## config.mk

```make
export PLATFORM = ihp-sg13g2
export DESIGN_NAME = e_stage_reg
export DESIGN_NICKNAME = d
export VERILOG_FILES = /design/src/rtl/e_stage_reg.sv
export SDC_FILE = /design/constraint.sdc
export NUM_CORES = 1
export LEC_CHECK = 0
export BUFFER_PORTS_ARGS = -buffer_cell sg13g2_buf_4
export CORE_AREA = 20 20 182 185
export DETAILED_ROUTE_END_ITERATION = 6
export DIE_AREA = 0 0 202 205
export PLACE_DENSITY = 0.84
export SLEW_MARGIN = 20
export SYNTH_ARGS = -nofsm -noshare
export SYNTH_HDL_FRONTEND = slang
export SYNTH_SLANG_ARGS = --single-unit
```

## constraint.sdc

```tcl
create_clock -name clk -period 1.8 [get_ports clk]
set_input_delay 0.27 -clock clk [delete_from_list [all_inputs] [get_ports clk]]
set_output_delay 0.27 -clock clk [all_outputs]
set_load 0.05 [all_outputs]
```

## src/rtl/e_stage_reg.sv

```systemverilog
// e_stage_reg -- D/E pipeline register with hazard-driven stall generation.
//
// Captures the D-stage operands and decode results into the E stage every
// cycle. It raises stall when the instruction in D needs a register that the
// instruction in E or M cannot deliver in time (Tuse/Tnew), or when D holds a
// mult/div-class instruction while the MD unit is busy. A stalled cycle
// inserts a bubble into E and bumps a saturating bubble counter.
//
// Ports:
//   clk, reset        clock (rising edge), async active-low reset
//   D_*               decode-stage instruction, operands and hazard info
//   E_md_busy         multiply/divide unit busy (or starting this cycle)
//   M_gwa, M_tnew     destination / remaining Tnew of the instruction in M
//   stall             freeze PC and F/D, bubble E (combinational)
//   E_*               registered E-stage values
//   E_tnew_next       Tnew handed to M: max(E_tnew-1, 0)
//   E_valid           E holds a real instruction
//   bubble_cnt        saturating count of bubbles since reset
module e_stage_reg #(
  parameter logic [31:0] PC_RESET = 32'h0000_3000,
  parameter int          CNT_W    = 16
) (
  input  logic             clk,
  input  logic             reset,
  input  logic [31:0]      D_pc,
  input  logic [31:0]      D_instr,
  input  logic [31:0]      D_rs_d,
  input  logic [31:0]      D_rt_d,
  input  logic [4:0]       D_rs,
  input  logic [4:0]       D_rt,
  input  logic [31:0]      D_imm,
  input  logic [4:0]       D_gwa,
  input  logic [1:0]       D_tnew,
  input  logic             D_rs_use,
  input  logic [1:0]       D_rs_tuse,
  input  logic             D_rt_use,
  input  logic [1:0]       D_rt_tuse,
  input  logic             D_is_md,
  input  logic             E_md_busy,
  input  logic [4:0]       M_gwa,
  input  logic [1:0]       M_tnew,
  output logic             stall,
  output logic [31:0]      E_pc,
  output logic [31:0]      E_instr,
  output logic [31:0]      E_rs_d,
  output logic [31:0]      E_rt_d,
  output logic [31:0]      E_imm,
  output logic [4:0]       E_gwa,
  output logic [1:0]       E_tnew,
  output logic [1:0]       E_tnew_next,
  output logic             E_valid,
  output logic [CNT_W-1:0] bubble_cnt
);

  typedef struct packed {
    logic [31:0] pc;
    logic [31:0] instr;
    logic [31:0] rs_d;
    logic [31:0] rt_d;
    logic [31:0] imm;
    logic [4:0]  gwa;
    logic [1:0]  tnew;
  } e_pay_t;

  e_pay_t           r_e;
  logic             r_valid;
  logic [CNT_W-1:0] r_cnt;

  logic   w_stall_rs, w_stall_rt, w_stall_md, w_stall;
  e_pay_t w_d, w_bubble;

  // A source stalls only when its producer still needs more cycles than the
  // consumer can wait; otherwise forwarding downstream covers the match.
  assign w_stall_rs = D_rs_use && (D_rs != 5'd0) &&
                      ((r_e.gwa == D_rs && r_e.tnew > D_rs_tuse) ||
                       (M_gwa   == D_rs && M_tnew   > D_rs_tuse));
  assign w_stall_rt = D_rt_use && (D_rt != 5'd0) &&
                      ((r_e.gwa == D_rt && r_e.tnew > D_rt_tuse) ||
                       (M_gwa   == D_rt && M_tnew   > D_rt_tuse));
  assign w_stall_md = D_is_md && E_md_busy;

  // Held low while in reset so upstream never freezes on stale E state.
  assign w_stall = reset && (w_stall_rs || w_stall_rt || w_stall_md);

  assign w_d = '{pc: D_pc, instr: D_instr, rs_d: D_rs_d, rt_d: D_rt_d,
                 imm: D_imm, gwa: D_gwa, tnew: D_tnew};

  // Bubble keeps the PC so a later exception can still report a location.
  assign w_bubble = '{pc: D_pc, instr: 32'd0, rs_d: 32'd0, rt_d: 32'd0,
                      imm: 32'd0, gwa: 5'd0, tnew: 2'd0};

  always_ff @(posedge clk or negedge reset) begin
    if (!reset) begin
      r_e     <= '{pc: PC_RESET, default: '0};
      r_valid <= 1'b0;
      r_cnt   <= '0;
    end else if (w_stall) begin
      r_e     <= w_bubble;
      r_valid <= 1'b0;
      if (r_cnt != {CNT_W{1'b1}}) r_cnt <= r_cnt + 1'b1;
    end else begin
      r_e     <= w_d;
      r_valid <= 1'b1;
    end
  end

  assign stall       = w_stall;
  assign E_pc        = r_e.pc;
  assign E_instr     = r_e.instr;
  assign E_rs_d      = r_e.rs_d;
  assign E_rt_d      = r_e.rt_d;
  assign E_imm       = r_e.imm;
  assign E_gwa       = r_e.gwa;
  assign E_tnew      = r_e.tnew;
  assign E_tnew_next = (r_e.tnew == 2'd0) ? 2'd0 : (r_e.tnew - 2'd1);
  assign E_valid     = r_valid;
  assign bubble_cnt  = r_cnt;

endmodule

```

==> out/metrics.csv, run 1 <==
metric,value,unit
first-pass GRT wire length,52900,um
drt first pass iters,4,
tapcell count,0,
Pwr Density,579,nW/um2
Die Ht,205,um
Commonest cells post-synth,"dfrbpq_1, and2_1, xnor2_1",
I/O Buffers,380,
Area Growth Syn to Fin,65.7,%
Yosys reg bits,184,
CTS Root Cell,buf_8,
CTS tree,built,
ranking of synthesized cells by area,"dfrbpq_1, and2_1, xnor2_1",
ys flop type,dfrbpq_1,
Syn Inst Count,463,
vias,5338,
RSZ-0062 raised after global routing,false,
CP endpoint kind,output pin,
vias in the first global route,5682,
core area,25700,um2
Pleak,616,nW
Ports,381,
Final #Nets,1162,
outcome,"finished, violations left",
worst path required time,1.53,ns
share of power burned in the clock network,0.350,
leading area contributor after synthesis,dfrbpq_1,
Die ar.,41400,um2
"antenna viol nets, final",0,
final total negative setup slack,0,ns
"Reg clk slew, reported paths",0.03,ns
gr ovfl total,0,
clock buffer depth,3,
TritonCTS Buffers,49,
post-synthesis sequential area ratio,0.760,
DRT iter0 DRCs,301,
synth unique cells,28,
fin crit period,1.61,ns
Post-Syn Nets,657,
sequential power share,0.518,
Worst-Skew Late Latency,0.37,ns
Detailed Place HPWL,27100,um
Starting Density,0.462,
layout cell share with drive strength beyond 1,0.444,
kind of critical path,reg -> out,
share of the synthesized area in the top cell type,0.760,
switching pwr,2.29,mW
switching portion of total power,0.201,
DRC,0,
Overall Power,11.4,mW
worst hold slack,0.0444,ns
DR vias/cell,5.48,
Max IR drop VDD,10.3,mV
Tightest Pin Transition,0.254,ns
largest net degree at the start of global routing,17,
Final Max Tran Viols,0,
syn_area_per_cell,25.6,um2
failing checks,max-fanout violations,
Antenna Cells,0,
area post-placement,17600,um2
Sink Count,184,
H-tree depth,5,
max-fanout violation count,1,
Setup-failing EPs final,0,
global placer's final weighted congestion,0.646,
Fin Clk Skew,0.00944,ns
HP Class,in -> reg,
Post-CTS Setup Bufs,0,
startpoint types,register,
fmax,0.620,GHz
Max-Cap Viols,0,
worst relative slew slack,0.899,
CP max FO,3,
Die Width,202,um
final worst-path cycle share,0.897,
Final Cell Area,19600,um2
PostCTS Resize Cnt,0,
Synth Warn #,1,
most frequent cell after synthesis,dfrbpq_1,
Total Routing Usage GR,0.120,
final-report hold violation count,0,
Row Count,42,
Routed WL per cell,38.3,um
initial antenna violation count,0,
Post-Syn Area,11900,um2
worst path arrival time,1.34,ns
Cell Int Power,9.08,mW
Routed WL,37300,um
Comb pwr share,0.131,
[worst paths after layout]
check	start	endpoint	slack, ns	cells after the start
worst max-delay path	E_gwa[4]	stall	0.19	6
worst max register to register	E_tnew[0]	E_imm[21]	0.25	9
worst min-delay path	D_gwa[4]	E_gwa[4]	0.04	2
min in group asynchronous	reset	E_imm[3]	0.11	1
max in group asynchronous	reset	E_pc[23]	0.65	5
worst min register to register	bubble_cnt[15]	bubble_cnt[15]	0.32	1
[cell type report]
class	instances	area, um2
clock buffer	49	1500
clock inverter	8	43.5
fill	895	6030
inverter	13	72.6
multi-input combinational	248	2540
sequential	184	9010
timing repair buffer	472	6470
[kinds of logic after synthesis]
family,synth area share
muxes,0.0138
and+or+nand+nor,0.145
DFF,0.760
xor gates and xnor gates,0.0318
buffers and inverters,0.0257
AOI/OAI and AO/OA,0.0237
[per-stage QoR]
stage / util / instances / worst slack, ns
detailed placement: 0.684 / 885 / 0.103
floorplan: - / 463 / 0.182
global route: 0.765 / 974 / 0.0711
CTS: 0.764 / 972 / 0.184
global placement: 0.684 / 885 / 0.137
finish: 0.765 / 974 / 0.186
[state kept, by name (all words and copies together), names as in the netlist]
register    flops
E_gwa           5
E_tnew          2
E_rs_d         32
E_rt_d         32
E_imm          32
E_instr        32
E_valid         1
E_pc           32
bubble_cnt     16
[what timing repair did]
action,in CTS,in global routing
hold buffers,30,2
setup endpoints to repair,0,0
endpoints found under the hold margin,30,2
[layout by cell type, fill, tap and decap left out, drive strengths merged, types with 7 or more instances in the layout]
cell	netlist	final
mux2	9	9
buf	18	489
and2	139	139
nand2	14	14
dfrbpq	184	184
dlygate4sd3	0	32
xnor2	19	19
a21oi	14	14
xor2	7	7
inv	13	21
[worst max-delay path, stage by stage, from the launching register on]
cell,delay [ns]
dfrbpq_1,0.23
xnor2_1,0.11
nand4_1,0.15
nor4_1,0.20
nor3_2,0.09
nand2_2,0.06
buf_4,0.13
[power by group through the flow]
| stage | sequential (mW) | clock, mW | combinational, mW |
|---|---|---|---|
| after floorplan | 6.39 | 0 | 0.200 |
| after global placement | 5.92 | 0 | 1.41 |
| after detailed placement | 5.93 | 0 | 1.43 |
| after CTS | 5.89 | 3.97 | 1.49 |
| after global routing | 5.91 | 4.18 | 1.56 |
| final | 5.89 | 3.98 | 1.50 |
[routing by layer]
layer / GRT usage / share of wire / wire (um)
Metal5: 0 / 0 / 0
Metal4: 0.00495 / 0.033 / 1230
Metal3: 0.181 / 0.43 / 15900
Metal2: 0.311 / 0.54 / 20200
Power figures use the tool's default switching activity.
==> run 2, diff against run 1 <==
--- a/config.mk
+++ b/config.mk
@@ -6,10 +6,11 @@
 export NUM_CORES = 1
 export LEC_CHECK = 0
 export BUFFER_PORTS_ARGS = -buffer_cell sg13g2_buf_4
-export CORE_AREA = 20 20 182 185
+export CORE_AREA = 17 17 187 190
+export CTS_BUF_LIST = sg13g2_buf_8
 export DETAILED_ROUTE_END_ITERATION = 6
-export DIE_AREA = 0 0 202 205
-export PLACE_DENSITY = 0.84
+export DIE_AREA = 0 0 204 207
+export PLACE_DENSITY = 0.81
 export SLEW_MARGIN = 20
 export SYNTH_ARGS = -nofsm -noshare
 export SYNTH_HDL_FRONTEND = slang
==> constraint.sdc (replaced) <==
create_clock -name clk -period 1.4 [get_ports clk]
set_input_delay 0.21 -clock clk [delete_from_list [all_inputs] [get_ports clk]]
set_output_delay 0.21 -clock clk [all_outputs]
set_load 0.05 [all_outputs]
==> run 2 against run 1 <==
Against the previous run: the run still ends with max-fanout violations unresolved; core utilization fell by 7.7 points; worst hold slack improved by 0.0079 ns; critical path type unchanged; cell count rose by 3.5%; first-iteration DRC count fell by 44%; sequential power rose by 29%; power rose by 20%; sequential share of layout area fell by 0.29 points; clock power rose by 2%; wire length fell by 9.6%; setup slack got worse by 0.17 ns.
==> out/metrics.csv, run 2 (synthesis results as in run 1) <==
metric,value,unit
"antenna viol nets, final",0,
reg2reg start,E_gwa[4],
worst path arrival time,1.17,ns
DRT iter0 DRCs,169,
final total negative setup slack,0,ns
switching portion of total power,0.199,
TritonCTS Buffers,49,
global placer's final weighted congestion,0.608,
outcome,"finished, violations left",
Final #Nets,1195,
fin crit period,1.38,ns
CP endpoint kind,output pin,
Max IR drop VDD,12.2,mV
Die Ht,207,um
DR vias/cell,5.11,
share of power burned in the clock network,0.299,
Total Routing Usage GR,0.107,
Sink Count,184,
gr ovfl total,0,
worst relative slew slack,0.900,
vias in the first global route,5564,
Tightest Pin Transition,0.250,ns
sequential power share,0.556,
Area Growth Syn to Fin,67.1,%
Pleak,782,nW
Placed Instances,908,
flip-flop and latch area,9030,um2
core area,28800,um2
Row Count,45,
"commonest non-fill, non-tap cell in the layout",buf_4,
final worst-path cycle share,0.988,
drt first pass iters,4,
Antenna Cells,0,
Starting Density,0.411,
kind of critical path,reg -> out,
"Reg clk slew, reported paths",0.03,ns
CP max FO,3,
largest net degree at the start of global routing,17,
dpl ws,-0.257,ns
switching pwr,2.70,mW
HP Class,in -> reg,
Die Width,204,um
Die ar.,42200,um2
Max-Cap Viols,0,
most frequent cells in the layout,"buf_4, dfrbpq_1, and2_1, buf_1, buf_8",
Cell Int Power,10.9,mW
layout cell share with drive strength beyond 1,0.473,
CTS tree,built,
Setup-failing EPs final,0,
Final Max Tran Viols,0,
tapcell count,0,
RSZ-0062 raised after global routing,true,
startpoint types,register,
Routed WL per cell,33.4,um
Worst-Skew Late Latency,0.30,ns
hold_sp,D_rt_d[5],
H-tree depth,5,
final-report hold violation count,0,
max-fanout violation count,1,
Filler cells,1226,
vias,5146,
first-pass GRT wire length,48300,um
Comb pwr share,0.145,
final worst slack,0.0165,ns
Routed WL,33700,um
DRC,0,
multi-input logic area,2580,um2
worst hold slack,0.0523,ns
clock buffer depth,3,
Detailed Place HPWL,26400,um
worst setup path start,E_gwa[4],
failing checks,max-fanout violations,
CTS Root Cell,buf_8,
worst path required time,1.19,ns
Ports,381,
Overall Power,13.6,mW
Non-Filler Instances,1008,
I/O Buffers,380,
initial antenna violation count,0,
Pwr Density,687,nW/um2
fmax,0.723,GHz
Fin Clk Skew,0.00807,ns
==> run 2: critical path: stages (launching register included) <==
cell and delay (ns):
dfrbpq_2 0.20, xnor2_1 0.09, nand4_1 0.19, nor4_2 0.14, nor3_2 0.08, nand2_2 0.07
buf_8 0.10
==> run 2: layout make-up <==
| cell class | count | share of cell area |
|---|---|---|
| multi-input combinational | 248 | 0.130 |
| sequential | 184 | 0.456 |
| clock buffer | 49 | 0.0583 |
| inverter | 13 | 0.00385 |
| timing repair buffer | 505 | 0.349 |
| clock inverter | 9 | 0.00247 |
==> run 2: power groups by stage <==
| stage | Combinational, mW | Clock, mW | Sequential [mW] |
|---|---|---|---|
| after floorplan | 0.257 | 0 | 8.24 |
| after global placement | 1.87 | 0 | 7.61 |
| after detailed placement | 1.89 | 0 | 7.62 |
| after CTS | 1.96 | 4.09 | 7.57 |
| after global routing | 2.06 | 4.35 | 7.59 |
| final | 1.97 | 4.07 | 7.58 |
==> run 2: metal layers <==
metal	global-route usage	wire length [um]	vias up
Metal2	0.274	19000	2381
Metal5	0	0	-
Metal4	0.00182	278	0
Metal1	-	-	2735
Metal3	0.165	14500	30
==> run 2: worst paths after layout <==
check / endpoint / slack (ns) / depth (start not counted)
setup / recovery: stall / 0.02 / 6
hold / removal: E_rt_d[5] / 0.05 / 2
setup reg to reg: bubble_cnt[4] / 0.02 / 9
hold reg to reg: bubble_cnt[3] / 0.29 / 1
max in group asynchronous: E_pc[31] / 0.32 / 5
min in group asynchronous: E_rt_d[9] / 0.25 / 2
==> run 2: through the flow <==
stage	cell area, um2	utilization
2_1_floorplan	11900	-
3_3_place_gp	17900	0.622
3_5_place_dp	17900	0.622
4_1_cts	19700	0.683
5_1_grt	19800	0.688
6_report	19800	0.688
==> run 2: what timing repair did <==
| action | 4_1_cts | 5_1_grt |
|---|---|---|
| resized for setup | 4 | 15 |
| setup endpoints to repair | 9 | 21 |
| gates cloned | 0 | 0 |
| pin swaps | 4 | 10 |
| setup buffers | 2 | 8 |
| hold buffers | 30 | 2 |
| hold endpoints to repair | 30 | 2 |
==> run 3, diff against run 2 <==
--- a/config.mk
+++ b/config.mk
@@ -10,7 +10,7 @@
 export CTS_BUF_LIST = sg13g2_buf_8
 export DETAILED_ROUTE_END_ITERATION = 6
 export DIE_AREA = 0 0 204 207
-export PLACE_DENSITY = 0.81
+export PLACE_DENSITY = 0.78
 export SLEW_MARGIN = 20
 export SYNTH_ARGS = -nofsm -noshare
 export SYNTH_HDL_FRONTEND = slang
==> constraint.sdc (replaced) <==
create_clock -name clk -period 1.4 [get_ports clk]
set_input_delay 0.14 -clock clk [delete_from_list [all_inputs] [get_ports clk]]
set_output_delay 0.14 -clock clk [all_outputs]
set_load 0.05 [all_outputs]
==> run 3 against run 2 <==
Against the previous run: highest routed layer is now Metal5; register-to-register slack improved by 0.04 ns; power increased by 3.9%; sequential power about the same; setup slack improved by 0.036 ns; combinational power increased by 17%; critical path depth increased by 3; the run still ends with max-fanout violations unresolved.
==> out/metrics.csv, run 3 (synthesis results as in run 1) <==
metric,value,unit
"commonest non-fill, non-tap cell in the layout",buf_4,
Worst path max stage delay,0.20,ns
Setup-failing EPs final,0,
Pwr Density,649,nW/um2
dpl ws,-0.0941,ns
DR vias/cell,5.56,
R2R depth,9,
DRT iter0 DRCs,461,
share of power burned in the clock network,0.303,
Area Growth Syn to Fin,83.9,%
most frequent CP cell,buf_1,
clock buffer depth,3,
Cell Int Power,11.1,mW
layout cell share with drive strength beyond 1,0.415,
Starting Density,0.411,
CTS tree,built,
TritonCTS Buffers,49,
Die Ht,207,um
worst path required time,1.58,ns
Row Count,45,
drt first pass iters,4,
CP Buf/Inv Count,3,
most frequent cells in the layout,"buf_4, dfrbpq_1, dlygate4sd3_1, and2_1, buf_1",
Final Max Tran Viols,0,
initial antenna violation count,0,
H-tree depth,5,
Tightest Pin Transition,0.266,ns
final worst-path cycle share,0.962,
Max-Cap Viols,0,
reg2reg start,E_gwa[0],
max-fanout violation count,1,
"delay-heaviest family, CP",compound AO/OA/AOI/OAI gates,
Detailed Place HPWL,26100,um
gr ovfl total,0,
tapcell count,0,
largest net degree at the start of global routing,17,
Total Routing Usage GR,0.133,
worst path arrival time,1.53,ns
Final #Nets,1315,
Ports,381,
Routed WL,42500,um
Fin Clk Skew,0.0125,ns
sequential power share,0.535,
outcome,"finished, violations left",
first-pass GRT wire length,59800,um
worst relative slew slack,0.894,
R2R Setup Slk,0.05,ns
CP endpoint kind,register,
Pleak,720,nW
Antenna Cells,0,
kind of critical path,reg -> reg,
worst setup path start,E_gwa[0],
fin crit period,1.35,ns
vias in the first global route,6583,
core area,28800,um2
DRC,0,
CTS Root Cell,buf_8,
Die Width,204,um
Die ar.,42200,um2
final-report hold violation count,0,
Filler cells,1005,
Worst-Skew Late Latency,0.31,ns
Max IR drop VDD,9.37,mV
final worst slack,0.0528,ns
I/O Buffers,380,
HP Class,in -> async,
failing checks,max-fanout violations,
startpoint types,register,
Sink Count,184,
switching portion of total power,0.215,
r2r endpoint,bubble_cnt[6],
switching pwr,3.04,mW
"Reg clk slew, reported paths",0.03,ns
Routed WL per cell,37.6,um
fmax,0.742,GHz
"Slowest-stage cell, CP",dfrbpq_2,
CP max FO,8,
worst hold slack,0.212,ns
CP cell instances,xor2_1 -> a21o_1 -> nor4_2 -> o21ai_1 -> buf_1 -> buf_4 -> buf_1 -> a21oi_1 -> mux2_1,
"antenna viol nets, final",0,
Comb pwr share,0.162,
vias,6272,
global placer's final weighted congestion,0.612,
RSZ-0062 raised after global routing,true,
==> run 3: cell types whose count changed in the layout (fill, tap and decap cells not counted) <==
| cell | change |
|---|---|
| dfrbpq_2 | -1 |
| buf_1 | -7 |
| buf_4 | -3 |
| dfrbpq_1 | +1 |
| and2_1 | -1 |
| a21oi_2 | +1 |
| a21oi_1 | -1 |
| nand2_1 | +2 |
| buf_8 | -5 |
| nand2_2 | -2 |
| dlygate4sd3_1 | +135 |
| and2_2 | +1 |
==> run 3: worst max path at each step <==
stage / end / slack [ns] / depth (start not counted)
6_report: bubble_cnt[6] / 0.05 / 9
5_1_grt: E_instr[23] / -0.05 / 9
4_1_cts: bubble_cnt[14] / 0.02 / 8
3_5_place_dp: E_rt_d[18] / -0.09 / 10
3_3_place_gp: E_rt_d[22] / -0.03 / 10
2_1_floorplan: E_instr[0] / -0.03 / 9
==> run 3: area by class of cell <==
cell class,instances,area (um2),area share
Clock buffer,49,1160,0.0530
Clock inverter,9,49.0,0.00225
Inverter,13,76.2,0.00349
Multi-Input combinational cell,248,2580,0.118
Sequential cell,184,9030,0.414
Timing Repair Buffer,625,8920,0.409
==> run 3: worst register-to-register path: cells and delay by family (launching register included) <==
| family | cells | stage delay (ns) |
|---|---|---|
| DFF | 1 | 0.20 |
| xor gates and xnor gates | 1 | 0.11 |
| and+or+nand+nor | 1 | 0.14 |
| buffers and inverters | 3 | 0.29 |
| muxes | 1 | 0.17 |
| AOI/OAI and AO/OA | 3 | 0.32 |
==> run 3: stage by stage <==
stage / util / cell area (um2) / power (mW) / instances / TNS (ns)
3_3_place_gp: 0.618 / 17800 / 9.48 / 900 / -0.348
3_5_place_dp: 0.618 / 17800 / 9.51 / 900 / -3.22
4_1_cts: 0.755 / 21800 / 13.9 / 1126 / 0
6_report: 0.757 / 21800 / 14.1 / 1128 / 0
2_1_floorplan: - / 11900 / 8.50 / 463 / -1.14
5_1_grt: 0.757 / 21800 / 14.5 / 1128 / -0.542
==> run 3: power by group through the flow <==
| stage | clock (mW) | sequential [mW] | combinational [mW] |
|---|---|---|---|
| after detailed placement | 0 | 7.60 | 1.91 |
| final | 4.28 | 7.57 | 2.30 |
| after global placement | 0 | 7.59 | 1.89 |
| after floorplan | 0 | 8.24 | 0.261 |
| after CTS | 4.14 | 7.55 | 2.23 |
| after global routing | 4.53 | 7.59 | 2.39 |
==> run 3: timing repair <==
item / in CTS / in global routing
setup endpoints to repair: 4 / 74
pin swaps: 1 / 2
resized for setup: 3 / 11
gates cloned: 0 / 0
hold buffers: 167 / 0
setup buffers: 1 / 2
hold endpoints to repair: 167 / 0
==> run 3: routing by layer <==
metal	GRT usage	part of all wire	routed length, um	up-vias
Metal3	0.180	0.39	16400	199
Metal5	0	0.000047	2	-
Metal4	0.00953	0.037	1580	2
Metal2	0.368	0.58	24500	3097
Metal1	-	-	-	2974
